**config.mk**
```make
export PLATFORM = ihp-sg13g2
export DESIGN_NAME = brick_map_ctrl
export DESIGN_NICKNAME = d
export VERILOG_FILES = /design/src/rtl/brick_pkg.sv /design/src/rtl/brick_addr_decode.sv /design/src/rtl/brick_map_ctrl.sv
export SDC_FILE = /design/constraint.sdc
export NUM_CORES = 1
export LEC_CHECK = 0
export BUFFER_PORTS_ARGS = -buffer_cell sg13g2_buf_2
export CAP_MARGIN = 15
export CORE_ASPECT_RATIO = 1.5
export CORE_UTILIZATION = 39
export CTS_BUF_LIST = sg13g2_buf_4
export DETAILED_ROUTE_END_ITERATION = 7
export PLACE_DENSITY = 0.55
export SLEW_MARGIN = 20
export SYNTH_ARGS = -nofsm -noshare
export SYNTH_HDL_FRONTEND = slang
export SYNTH_SLANG_ARGS = --single-unit
```
**constraint.sdc**
```tcl
create_clock -name clk -period 3.3 [get_ports clk]
set_input_delay 0.66 -clock clk [delete_from_list [all_inputs] [get_ports clk]]
set_output_delay 0.66 -clock clk [all_outputs]
set_load 0.01 [all_outputs]
```
**src/rtl/brick_pkg.sv**
```systemverilog
// Shared definitions for the brick map controller.
// Holds the brick field geometry, the controller state encoding and the
// {row,col} brick index type. No ports.
package brick_pkg;

  // Brick field geometry in pixels
  localparam int unsigned GRID_X0   = 64;
  localparam int unsigned GRID_Y0   = 64;
  localparam int unsigned GRID_COLS = 16;
  localparam int unsigned GRID_ROWS = 8;
  localparam int unsigned BRICK_W   = 32;
  localparam int unsigned BRICK_H   = 16;
  localparam int unsigned FIELD_W   = GRID_COLS * BRICK_W;
  localparam int unsigned FIELD_H   = GRID_ROWS * BRICK_H;

  // Datapath widths
  localparam int unsigned PIX_X_W   = 10;
  localparam int unsigned PIX_Y_W   = 9;
  localparam int unsigned ROW_W     = 3;
  localparam int unsigned COL_W     = 4;
  localparam int unsigned IDX_W     = ROW_W + COL_W;
  localparam int unsigned CNT_W     = 8;
  localparam int unsigned SCORE_W   = 12;

  localparam int unsigned NUM_BRICKS = GRID_COLS * GRID_ROWS;
  localparam int unsigned SCORE_MAX  = (1 << SCORE_W) - 1;

  typedef enum logic [1:0] {
    ST_IDLE   = 2'd0,
    ST_CLEAR  = 2'd1,
    ST_REFILL = 2'd2
  } brick_state_e;

  // 7-bit brick index, row in the upper bits
  typedef struct packed {
    logic [ROW_W-1:0] row;
    logic [COL_W-1:0] col;
  } brick_idx_t;

endpackage

```
**src/rtl/brick_addr_decode.sv**
```systemverilog
// Combinational pixel-to-brick decode.
// Ports:
//   pix_x, pix_y  : current render pixel
//   in_field_c    : pixel lies inside the brick field
//   row_c, col_c  : brick row/column covering the pixel (valid when in_field_c)
module brick_addr_decode
  import brick_pkg::*;
(
  input  logic [PIX_X_W-1:0] pix_x,
  input  logic [PIX_Y_W-1:0] pix_y,
  output logic               in_field_c,
  output logic [ROW_W-1:0]   row_c,
  output logic [COL_W-1:0]   col_c
);

  logic [PIX_X_W-1:0] dx;
  logic [PIX_Y_W-1:0] dy;

  always_comb begin
    dx = pix_x - PIX_X_W'(GRID_X0);
    dy = pix_y - PIX_Y_W'(GRID_Y0);

    in_field_c = (pix_x >= PIX_X_W'(GRID_X0)) &&
                 (pix_x <  PIX_X_W'(GRID_X0 + FIELD_W)) &&
                 (pix_y >= PIX_Y_W'(GRID_Y0)) &&
                 (pix_y <  PIX_Y_W'(GRID_Y0 + FIELD_H));

    // Brick dimensions are powers of two, so the offset shifts down to an index
    col_c = COL_W'(dx >> $clog2(BRICK_W));
    row_c = ROW_W'(dy >> $clog2(BRICK_H));
  end

endmodule

```
**src/rtl/brick_map_ctrl.sv**
```systemverilog
// Brick field storage and hit/refill controller.
// Ports:
//   clk, rst          : clock, synchronous active-high reset
//   frame_pulse       : end-of-frame strobe; hits and refills are applied here
//   pix_x, pix_y      : render pixel being looked up
//   block_collision   : ball overlaps the brick reported on brick_present
//   reset_game        : refill field and clear score at next frame_pulse
//   brick_present     : live brick covers the pixel from the previous cycle
//   brick_row         : row of that brick
//   bricks_left       : live brick count
//   score             : bricks destroyed since last game reset (saturating)
//   level_clear       : one-cycle pulse when the last brick goes
//   busy              : controller is in CLEAR or REFILL
module brick_map_ctrl
  import brick_pkg::*;
(
  input  logic               clk,
  input  logic               rst,
  input  logic               frame_pulse,
  input  logic [PIX_X_W-1:0] pix_x,
  input  logic [PIX_Y_W-1:0] pix_y,
  input  logic               block_collision,
  input  logic               reset_game,
  output logic               brick_present,
  output logic [ROW_W-1:0]   brick_row,
  output logic [CNT_W-1:0]   bricks_left,
  output logic [SCORE_W-1:0] score,
  output logic               level_clear,
  output logic               busy
);

  logic               in_field_c;
  logic [ROW_W-1:0]   row_c;
  logic [COL_W-1:0]   col_c;

  brick_state_e                         state_q,         state_d;
  logic [GRID_ROWS-1:0][GRID_COLS-1:0]  map_q,           map_d;
  brick_idx_t                           idx_q,           idx_d;
  brick_idx_t                           hit_q,           hit_d;
  logic                                 hit_pending_q,   hit_pending_d;
  logic [ROW_W-1:0]                     refill_row_q,    refill_row_d;
  logic                                 brick_present_q, brick_present_d;
  logic [ROW_W-1:0]                     brick_row_q,     brick_row_d;
  logic [CNT_W-1:0]                     bricks_left_q,   bricks_left_d;
  logic [SCORE_W-1:0]                   score_q,         score_d;
  logic                                 level_clear_q,   level_clear_d;
  logic                                 busy_q,          busy_d;

  brick_addr_decode u_decode (
    .pix_x      (pix_x),
    .pix_y      (pix_y),
    .in_field_c (in_field_c),
    .row_c      (row_c),
    .col_c      (col_c)
  );

  // Next-state, storage update and output computation
  always_comb begin
    state_d         = state_q;
    map_d           = map_q;
    hit_d           = hit_q;
    hit_pending_d   = hit_pending_q;
    refill_row_d    = refill_row_q;
    bricks_left_d   = bricks_left_q;
    score_d         = score_q;
    level_clear_d   = 1'b0;

    // Lookup is pipelined one cycle; index travels with it to line up with block_collision
    brick_present_d = in_field_c && map_q[row_c][col_c] && (state_q != ST_REFILL);
    brick_row_d     = in_field_c ? row_c : '0;
    idx_d.row       = row_c;
    idx_d.col       = col_c;

    case (state_q)
      ST_IDLE: begin
        if (frame_pulse && reset_game) begin
          // Game reset wins over any pending hit
          state_d       = ST_REFILL;
          score_d       = '0;
          hit_pending_d = 1'b0;
          refill_row_d  = '0;
        end else if (frame_pulse && hit_pending_q) begin
          state_d = ST_CLEAR;
        end else if (block_collision && brick_present_q && !hit_pending_q) begin
          // Only the first hit of a frame is kept
          hit_d         = idx_q;
          hit_pending_d = 1'b1;
        end
      end

      ST_CLEAR: begin
        map_d[hit_q.row][hit_q.col] = 1'b0;
        bricks_left_d = bricks_left_q - CNT_W'(1);
        score_d       = (score_q == SCORE_W'(SCORE_MAX)) ? score_q : score_q + SCORE_W'(1);
        hit_pending_d = 1'b0;
        if (bricks_left_q == CNT_W'(1)) begin
          state_d       = ST_REFILL;
          level_clear_d = 1'b1;
          refill_row_d  = '0;
        end else begin
          state_d = ST_IDLE;
        end
      end

      ST_REFILL: begin
        map_d[refill_row_q] = '1;
        refill_row_d        = refill_row_q + ROW_W'(1);
        if (refill_row_q == ROW_W'(GRID_ROWS - 1)) begin
          bricks_left_d = CNT_W'(NUM_BRICKS);
          state_d       = ST_IDLE;
        end
      end

      default: state_d = ST_IDLE;
    endcase

    // busy is registered from the next state so it tracks state_q exactly
    busy_d = (state_d != ST_IDLE);
  end

  // State and output registers
  always_ff @(posedge clk) begin
    if (rst) begin
      state_q         <= ST_IDLE;
      map_q           <= '1;
      idx_q           <= '0;
      hit_q           <= '0;
      hit_pending_q   <= 1'b0;
      refill_row_q    <= '0;
      brick_present_q <= 1'b0;
      brick_row_q     <= '0;
      bricks_left_q   <= CNT_W'(NUM_BRICKS);
      score_q         <= '0;
      level_clear_q   <= 1'b0;
      busy_q          <= 1'b0;
    end else begin
      state_q         <= state_d;
      map_q           <= map_d;
      idx_q           <= idx_d;
      hit_q           <= hit_d;
      hit_pending_q   <= hit_pending_d;
      refill_row_q    <= refill_row_d;
      brick_present_q <= brick_present_d;
      brick_row_q     <= brick_row_d;
      bricks_left_q   <= bricks_left_d;
      score_q         <= score_d;
      level_clear_q   <= level_clear_d;
      busy_q          <= busy_d;
    end
  end

  assign brick_present = brick_present_q;
  assign brick_row     = brick_row_q;
  assign bricks_left   = bricks_left_q;
  assign score         = score_q;
  assign level_clear   = level_clear_q;
  assign busy          = busy_q;

endmodule

```
==> results of run 1 <==
## per-layer routing
metal,up-vias,global-route usage,wire (um)
Metal5,-,0,9
Metal4,4,0,576
Metal3,74,0.111,13400
Metal2,3142,0.211,19000
Metal1,3640,-,-
## power groups by stage
stage / sequential, mW / combinational, mW / clock [mW]
6_report: 2.63 / 0.173 / 1.09
5_1_grt: 2.63 / 0.191 / 1.20
4_1_cts: 2.63 / 0.172 / 1.12
3_5_place_dp: 2.66 / 0.172 / 0
3_3_place_gp: 2.66 / 0.172 / 0
2_1_floorplan: 2.66 / 0.133 / 0
## layout make-up
type,count,area share
timing repair buffer,118,0.0503
sequential,174,0.460
tie,174,0.0681
inverter,27,0.00793
multi-input combinational,640,0.371
clock buffer,49,0.0384
clock inverter,14,0.00411
## kinds of logic (layout without fill, tap and decap cells)
kind of cell,Yosys count,count (layout),synth area share
compound gates,180,180,0.105
xor+xnor,12,12,0.0107
buf+inv,106,208,0.0542
flops,174,174,0.523
mux,39,39,0.0826
other cells,1,174,0.000445
simple gates,409,409,0.224
## cells in the final DEF (no fill, tap or decap), types with 7 or more instances in the layout
cell      Yosys  layout
o21ai_1      15      15
a22oi_1      21      21
a21oi_1     135     135
xnor2_1       8       8
nor2b_1      16      16
nor2_1      149     149
nand2_1      25      25
buf_2        27      42
mux4_1       32      32
tiehi         1     174
buf_1        40      76
nor4_2        7       7
dfrbpq_1    174     174
nand2b_1     23      23
nor3_1        8       8
and2_1        9       9
inv_1        27      41
or2_1       119     119
nor3_2        9       9
buf_4         9      49
mux2_1        7       7
nor2_2       11      11
## state kept, by name, indices dropped and copies added (netlist names), 2 cells and up
| name | count |
|---|---|
| hit_q | 7 |
| brick_row | 3 |
| map_q | 128 |
| score | 12 |
| refill_row_q | 3 |
| state_q | 2 |
| idx_q | 7 |
| bricks_left | 8 |
## tightest hold or removal path: cells and delay by family (launching register included)
family | cells | cell delay [ns]
flops | 1 | 0.17
compound gates | 1 | 0.05
simple gates | 1 | 0.03
## how the worst min path moves through the flow
stage | start | end | cells past startpoint
4_1_cts | idx_q[5] | hit_q[5] | 2
5_1_grt | idx_q[5] | hit_q[5] | 2
3_5_place_dp | idx_q[4] | hit_q[4] | 2
3_3_place_gp | idx_q[4] | hit_q[4] | 2
2_1_floorplan | map_q[116] | map_q[116] | 2
6_report | idx_q[0] | hit_q[0] | 2
==> metrics.yaml, run 1 <==
global_routing:
  globalRouteOverflowTotal: 0
  grt_pass1_vias: 7033
  grt_max_degree: 17
  grt_pass1_wl_um: 50400
  grt_usage: 0.0775
  antenna_found_initial: 0
timing:
  setup_viol: 0
  worst_pin_slew_ns: 0.471
  slew_headroom: 0.812
  finalHoldViolCount: 0
  slew_viol_final: 0
  max_freq_mhz: 535
  timing.final.ws_setup_ns: 1.43
  fin_tns_setup_ns: 0
  drv_fanout: 1
  post-route-period-util: 0.567
  fin_skew_ns: 0.0125
  min_period_ns: 1.87
  rsz0062_at_grt: "false"
  whs_ns: 0.283
floorplan:
  core.rowCount: 65
  initial_utilization: 0.398
  core_sq_mm: 0.0409
  dieArea_sq_mm: 0.0576
  die_w_um: 202
  pin_count: 50
  tapCellCount: 0
  die-height_um: 285
worst_setup_path:
  critPathMaxStageDelay_ns: 0.35
  reg2reg_to: "map_q[15]"
  cp-start-kind: "flop"
  cp.required_ns: 3.59
  cp_common_cell: "buf_1"
  crit_path_end: "map_q[15]"
  crit_cells: 8
  end_kind: "flop"
  cp_num_buf_inv: 3
  cpLargestDelayFamily: "buffers and inverters"
  setup.worst_path.start: "state_q[1]"
  cp_max_fo: 8
  crit_slowest_cell: "nor4_2"
  worstSetupPathType: "flop to flop"
  worstReg2RegStart: "state_q[1]"
  crit_chain: "nand2b_1 -> buf_1 -> nor4_2 -> buf_1 -> buf_1 -> nor2_1 -> a21oi_1 -> or2_1"
  crit_arrival_ns: 2.16
  rrSetupSlack_ns: 1.43
  ff2ff_path_depth: 8
min_path:
  hold_path_class: "flop to flop"
power:
  comb_power_share: 0.044
  p_int_mw: 3.25
  p_sw_mw: 0.644
  p_total_mw: 3.90
  ir_drop_uv: 5010
  leakage_nw: 1460
  sw_frac_of_total: 0.165
  clkPwrFrac: 0.280
  powerDensity_mw_per_mm2: 210
  seqPwrFrac: 0.675
yosys:
  synth_area_sq_mm: 0.0163
  synth.area.top_cells: "dfrbpq_1 52%, a21oi_1 7.5%, mux4_1 7.5%, nor2_1 6.6%, or2_1 6.6%"
  ys_seq_area_frac: 0.523
  synth_top_area_frac: 0.523
  yosysWarnings: 1
  syn_inst: 921
  synth.avg_cell_area_sq_um: 17.7
  ys.flop_type: "dfrbpq_1"
  ys_types: 35
  synth-seq-cells: 174
  synthMostInstantiatedCell: "dfrbpq_1"
  synth_top_area_cell: "dfrbpq_1"
  synth_common_cells: "174 x dfrbpq_1, 149 x nor2_1, 135 x a21oi_1, 119 x or2_1, 40 x buf_1"
layout:
  layout-drive-gt1-share: 0.105
  regArea_sq_mm: 0.00852
  instances_no_fill: 1196
  area_delta_synth_final_pct: 13.7
  multi_input_area_sq_mm: 0.00688
  final_nets: 1208
  fillers: 2509
  utilization: 0.453
  final_cell_area_sq_mm: 0.0185
  antennaDiodeCount: 0
clocking:
  holdBufCountCts: 0
  clock_latency_ns: 0.41
  cts_resized: 0
  max-clock-path-buffers: 3
  cts.sinks: 174
  h-tree-depth: 5
  cts_setup_buffers: 0
  clk_pin_slew_ns: 0.04
  cts_made_buffers: 49
  cts_tree: "done"
  ctsRootBufferMaster: "buf_4"
place:
  dpl.hpwl_um: 24400
  place_inst: 1133
  dpl_worst_slack_ns: 1.06
  port_buffers: 40
  place_congestion: 0.480
  placed_cell_area_sq_mm: 0.0178
route:
  drt_wl_total_um: 33000
  viasPerCell: 5.74
  drt_iter0_drc: 348
  ant_nets: 0
  via_count: 6860
  dr.pass1.iters: 4
  wire_per_inst_um: 27.6
  drc: 0
flow_run:
  max_cap_violations: 0
outcome:
  violations: "max-fanout violations"
  status: "finished, violations left"
Power figures use the tool's default switching activity.
==> run 2, diff against run 1 <==
--- a/config.mk
+++ b/config.mk
@@ -5,13 +5,14 @@
 export SDC_FILE = /design/constraint.sdc
 export NUM_CORES = 1
 export LEC_CHECK = 0
+export ABC_AREA = 1
 export BUFFER_PORTS_ARGS = -buffer_cell sg13g2_buf_2
 export CAP_MARGIN = 15
 export CORE_ASPECT_RATIO = 1.5
 export CORE_UTILIZATION = 39
 export CTS_BUF_LIST = sg13g2_buf_4
 export DETAILED_ROUTE_END_ITERATION = 7
-export PLACE_DENSITY = 0.55
+export PLACE_DENSITY = 0.57
 export SLEW_MARGIN = 20
 export SYNTH_ARGS = -nofsm -noshare
 export SYNTH_HDL_FRONTEND = slang
==> constraint.sdc (replaced) <==
create_clock -name clk -period 1.6 [get_ports clk]
set_input_delay 0.32 -clock clk [delete_from_list [all_inputs] [get_ports clk]]
set_output_delay 0.32 -clock clk [all_outputs]
set_load 0.01 [all_outputs]
==> metrics.yaml, run 2 <==
timing:
  rsz0062_at_grt: "false"
  setup_viol: 0
  drv_fanout: 1
  max_freq_mhz: 703
  slew_viol_final: 0
  worst_pin_slew_ns: 0.320
  finalHoldViolCount: 0
  fin_tns_setup_ns: 0
  fin_skew_ns: 0.0135
  post-route-period-util: 0.890
  min_period_ns: 1.42
  slew_headroom: 0.872
floorplan:
  core.rowCount: 66
  core_sq_mm: 0.0419
  tapCellCount: 0
  initial_utilization: 0.395
  pin_count: 50
  dieArea_sq_mm: 0.0584
  die-height_um: 287
  die_w_um: 203
power:
  leakage_nw: 1450
  clkPwrFrac: 0.277
  p_total_mw: 8.15
  powerDensity_mw_per_mm2: 413
  p_int_mw: 6.72
  ir_drop_uv: 15100
  seqPwrFrac: 0.667
  sw_frac_of_total: 0.175
  comb_power_share: 0.055
  p_sw_mw: 1.43
layout:
  fillers: 2632
  instances_no_fill: 1526
  regArea_sq_mm: 0.00852
  layout-drive-gt1-share: 0.105
  area_delta_synth_final_pct: 19.1
  largest_register: "map_q"
  utilization: 0.471
  largest_register_ffs: 128
  final_common_cell: "nand2_1"
  multi_input_area_sq_mm: 0.00649
  final_nets: 1538
  final_cell_mix: "274 x nand2_1, 174 x dfrbpq_1, 174 x tiehi"
  antennaDiodeCount: 0
place:
  dpl.hpwl_um: 27200
  port_buffers: 40
  place_inst: 1463
  place_congestion: 0.441
yosys:
  synth_top_area_cell: "dfrbpq_1"
  synth-seq-cells: 174
  ys.flop_type: "dfrbpq_1"
  synth.avg_cell_area_sq_um: 14.1
  synth.area.top_cells: "dfrbpq_1 51%, nand2_1 12%, o21ai_1 9.1%, inv_1 5.2%, nand3_1 4.7%"
  ys_types: 30
  synth_top_area_frac: 0.514
  synth_area_sq_mm: 0.0166
  ys_seq_area_frac: 0.514
  synth_common_cells: "274 x nand2_1, 174 x dfrbpq_1, 167 x o21ai_1, 158 x inv_1, 85 x nand3_1"
  synthMostInstantiatedCell: "nand2_1"
  syn_inst: 1179
  yosysWarnings: 1
clocking:
  holdBufCountCts: 0
  clock_latency_ns: 0.41
  cts_tree: "done"
  max-clock-path-buffers: 3
  cts_setup_buffers: 0
  clk_pin_slew_ns: 0.05
  cts.sinks: 174
  cts_made_buffers: 49
  h-tree-depth: 5
  cts_resized: 0
  ctsRootBufferMaster: "buf_4"
flow_run:
  max_cap_violations: 0
route:
  drt_wl_total_um: 35500
  wire_per_inst_um: 23.3
  via_count: 8350
  ant_nets: 0
  drt_iter0_drc: 468
  viasPerCell: 5.47
  dr.pass1.iters: 5
  drc: 0
global_routing:
  antenna_found_initial: 0
  globalRouteOverflowTotal: 0
  grt_pass1_wl_um: 55100
  grt_pass1_vias: 8251
  grt_max_degree: 17
  grt_usage: 0.0828
outcome:
  status: "finished, violations left"
  violations: "max-fanout violations"
min_path:
  hold_path_class: "input port to flop"
worst_setup_path:
  critPathMaxStageDelay_ns: 0.22
  cp-start-kind: "flop"
  worstSetupPathType: "flop to flop"
  crit_slowest_cell: "dfrbpq_1"
  end_kind: "flop"
  cp_max_fo: 8
  cp_num_buf_inv: 1
  crit_arrival_ns: 1.70
  crit_chain: "nand2_2 -> nor3_2 -> nand4_1 -> nor3_2 -> nand4_1 -> nand2_2 -> buf_2 -> nand3_1 -> a21oi_1"
  cpLargestDelayFamily: "simple AND/OR/NAND/NOR gates"
  cp.required_ns: 1.88
==> run 2: cell types whose count changed after synthesis, sizes merged, moves of 9 or more <==
| cell | before | now |
|---|---|---|
| nand2 | 27 | 278 |
| nand2b | 23 | 45 |
| inv | 27 | 159 |
| a21oi | 140 | 78 |
| nor2b | 16 | 1 |
| mux4 | 32 | 0 |
| and2 | 9 | 0 |
| nor2 | 160 | 59 |
| nand3 | 6 | 85 |
| or2 | 119 | 1 |
| o21ai | 15 | 167 |
| nor4 | 13 | 2 |
==> run 2: final timing paths <==
| path | slack [ns] | cells after the start | endpoint | startpoint |
|---|---|---|---|---|
| worst max-delay path | 0.18 | 9 | score[1] | score[1] |
| worst min-delay path | 0.09 | 2 | idx_q[1] | pix_x[6] |
| worst max register to register | 0.18 | 9 | score[1] | score[1] |
| worst min register to register | 0.30 | 2 | state_q[0] | hit_pending_q |
==> run 2: worst register-to-register path: cells and delay by family (launching register included) <==
kind / cells / stage delay (ns)
compound gates: 1 / 0.08
buf+inv: 1 / 0.13
flops: 1 / 0.22
simple gates: 7 / 0.87
==> run 2: cell families (layout without fill, tap and decap cells) <==
| logic type | after synthesis | after routing | synth area share |
|---|---|---|---|
| AND/OR/NAND/NOR | 490 | 490 | 0.237 |
| AO/OA/AOI/OAI | 272 | 272 | 0.152 |
| buffers and inverters | 239 | 413 | 0.0936 |
| flip-flops | 174 | 174 | 0.514 |
| XOR/XNOR | 3 | 3 | 0.00263 |
| other | 1 | 174 | 0.000438 |
==> run 2: power groups by stage <==
stage,clock network [mW],logic [mW],registers [mW]
after global placement,0,0.446,5.50
final,2.26,0.450,5.44
after CTS,2.29,0.448,5.44
after detailed placement,0,0.446,5.50
after floorplan,0,0.264,5.50
after global routing,2.49,0.507,5.43
==> run 2: final cells by class <==
class	count	share of cell area
Timing Repair Buffer	191	0.0917
Tie cell	174	0.0640
Multi-Input combinational cell	765	0.329
Sequential cell	174	0.432
Clock buffer	49	0.0360
Clock inverter	14	0.00386
Inverter	159	0.0441
==> run 2: layer usage <==
metal   wire, um  part of all wire  track usage  up-vias
Metal3     14200              0.40        0.118      226
Metal4      2250             0.063      0.00602        3
Metal5        31           0.00087            0        -
Metal2     19100              0.54        0.220     3695
Metal1         -                 -            -     4426
==> run 2: through the flow <==
step	setup slack (ns)	area, sq um	hold WS, ns
2_1_floorplan	0.302	17800	0.271
3_3_place_gp	0.0175	19000	0.291
3_5_place_dp	0.0117	19000	0.290
4_1_cts	0.167	19700	0.0593
5_1_grt	0.0361	19700	0.0332
6_report	0.177	19700	0.0888
==> run 3, diff against run 2 <==
--- a/config.mk
+++ b/config.mk
@@ -16,4 +16,5 @@
 export SLEW_MARGIN = 20
 export SYNTH_ARGS = -nofsm -noshare
 export SYNTH_HDL_FRONTEND = slang
+export SYNTH_HIERARCHICAL = 1
 export SYNTH_SLANG_ARGS = --single-unit
==> metrics.yaml, run 3 <==
timing:
  slew_headroom: 0.874
  drv_fanout: 1
  worst_pin_slew_ns: 0.317
  post-route-period-util: 0.930
  max_freq_mhz: 672
  finalHoldViolCount: 0
  slew_viol_final: 0
  rsz0062_at_grt: "true"
  fin_skew_ns: 0.0119
  min_period_ns: 1.49
  setup_viol: 0
  fin_tns_setup_ns: 0
min_path:
  hold_path_class: "input port to flop"
layout:
  regArea_sq_mm: 0.00852
  largest_register_ffs: 128
  final_common_cell: "nand2_1"
  final_nets: 1538
  largest_register: "map_q"
  fillers: 2631
  antennaDiodeCount: 0
  utilization: 0.480
  multi_input_area_sq_mm: 0.00711
  layout-drive-gt1-share: 0.122
  final_cell_mix: "268 x nand2_1, 174 x dfrbpq_1, 174 x tiehi"
  area_delta_synth_final_pct: 20.7
worst_setup_path:
  cp_num_buf_inv: 3
  critPathMaxStageDelay_ns: 0.30
  cp.required_ns: 1.88
  cpLargestDelayFamily: "simple AND/OR/NAND/NOR gates"
  end_kind: "flop"
  cp-start-kind: "flop"
  worstSetupPathType: "flop to flop"
  cp_common_cell: "nand2b_1"
  cp_max_fo: 7
  crit_slowest_cell: "nand2b_1"
  crit_chain: "inv_1 -> nor2_2 -> inv_2 -> nor2_1 -> nand2b_1 -> buf_2 -> nand2b_1 -> o21ai_1 -> nand2_1"
  crit_arrival_ns: 1.77
place:
  dpl.hpwl_um: 29800
  port_buffers: 40
  place_congestion: 0.459
yosys:
  synth_comb_area_leader: "simple AND/OR/NAND/NOR gates"
  synth-compound-area-share: 0.115
  synth_common_cells: "268 x nand2_1, 174 x dfrbpq_1, 160 x o21ai_1, 144 x nand3_1, 102 x nand2b_1"
  ys.flop_type: "dfrbpq_1"
  yosys-mux-area-fraction: 0
  synth_top_area_cell: "dfrbpq_1"
  synthSimpleGateAreaFrac: 0.308
  synth-seq-cells: 174
  yosysWarnings: 4
  synthMostInstantiatedCell: "nand2_1"
  synth.area.top_cells: "dfrbpq_1 51%, nand2_1 12%, o21ai_1 8.7%, nand3_1 7.8%, nand2b_1 5.5%"
  synth_area_sq_mm: 0.0167
  ys_types: 26
  ys_seq_area_frac: 0.510
  synth_top_area_frac: 0.510
  synth.avg_cell_area_sq_um: 14.3
  synth_xor_area_frac: 0.00174
  syn_inst: 1170
outcome:
  status: "finished, violations left"
  violations: "max-fanout violations"
floorplan:
  dieArea_sq_mm: 0.0589
  core.rowCount: 66
  core_sq_mm: 0.0420
  die_w_um: 204
  pin_count: 50
  die-height_um: 289
  tapCellCount: 0
  initial_utilization: 0.398
route:
  drc: 0
  drt_wl_total_um: 39400
  wire_per_inst_um: 25.8
  via_count: 8732
  viasPerCell: 5.72
  drt_iter0_drc: 454
  dr.pass1.iters: 4
  ant_nets: 0
clocking:
  holdBufCountCts: 0
  max-clock-path-buffers: 3
  cts.sinks: 174
  cts_tree: "done"
  cts_made_buffers: 49
  ctsRootBufferMaster: "buf_4"
  h-tree-depth: 5
  clock_latency_ns: 0.41
  clk_pin_slew_ns: 0.05
global_routing:
  grt_pass1_wl_um: 59900
  globalRouteOverflowTotal: 0
  antenna_found_initial: 0
  grt_pass1_vias: 8583
  grt_max_degree: 17
  grt_usage: 0.0900
power:
  powerDensity_mw_per_mm2: 408
  ir_drop_uv: 12200
  leakage_nw: 1440
flow_run:
  max_cap_violations: 0
## run 3: layout make-up
class | instances | share of cell area
Clock inverter | 14 | 0.00378
Clock buffer | 49 | 0.0352
Inverter | 73 | 0.0201
Timing Repair Buffer | 208 | 0.104
Tie cell | 174 | 0.0626
Sequential cell | 174 | 0.422
Multi-Input combinational cell | 834 | 0.352
## run 3: path summary, 6_finish.rpt
check	start	to	slack (ns)	cells after the start
worst max register to register	state_q[1]	map_q[73]	0.11	9
worst max-delay path	state_q[1]	map_q[73]	0.11	9
worst min register to register	hit_pending_q	state_q[0]	0.31	2
worst min-delay path	rst	state_q[1]	0.10	2
## run 3: cell families after synthesis
group,Yosys count
flops,174
buf+inv,161
compound gates,211
xor+xnor,2
simple gates,621
other cells,1
## run 3: power by group
| part | internal (mW) | switching (mW) | total, mW |
|---|---|---|---|
| logic | 0.184 | 0.337 | 0.522 |
| clock network | 1.15 | 1.12 | 2.27 |
| registers | 5.43 | 0.00829 | 5.43 |
## run 3: layer usage
layer,wire length [um],vias up,part of all wire,global-route usage
Metal3,16100,225,0.41,0.130
Metal5,0,-,0,0
Metal2,21500,4029,0.55,0.239
Metal1,-,4478,-,-
Metal4,1890,0,0.048,0.00208
## run 3: repair_timing
item	in CTS	in global routing
gates resized for setup	0	3
endpoints found under the setup margin	0	20
endpoints found under the hold margin	0	0
setup buffers	0	2
## run 3: stage by stage
step	instances	hold WS [ns]	setup slack, ns	total power, mW	instance area [sq um]
finish	1526	0.101	0.111	8.23	20200
global route	1526	0.0645	-0.0177	8.53	20200
CTS	1524	0.0841	0.0283	8.25	20100
detailed placement	1461	0.300	-0.136	6.01	19400
global placement	1460	0.295	-0.0442	6.01	19300
floorplan	1343	0.271	0.246	5.77	18000
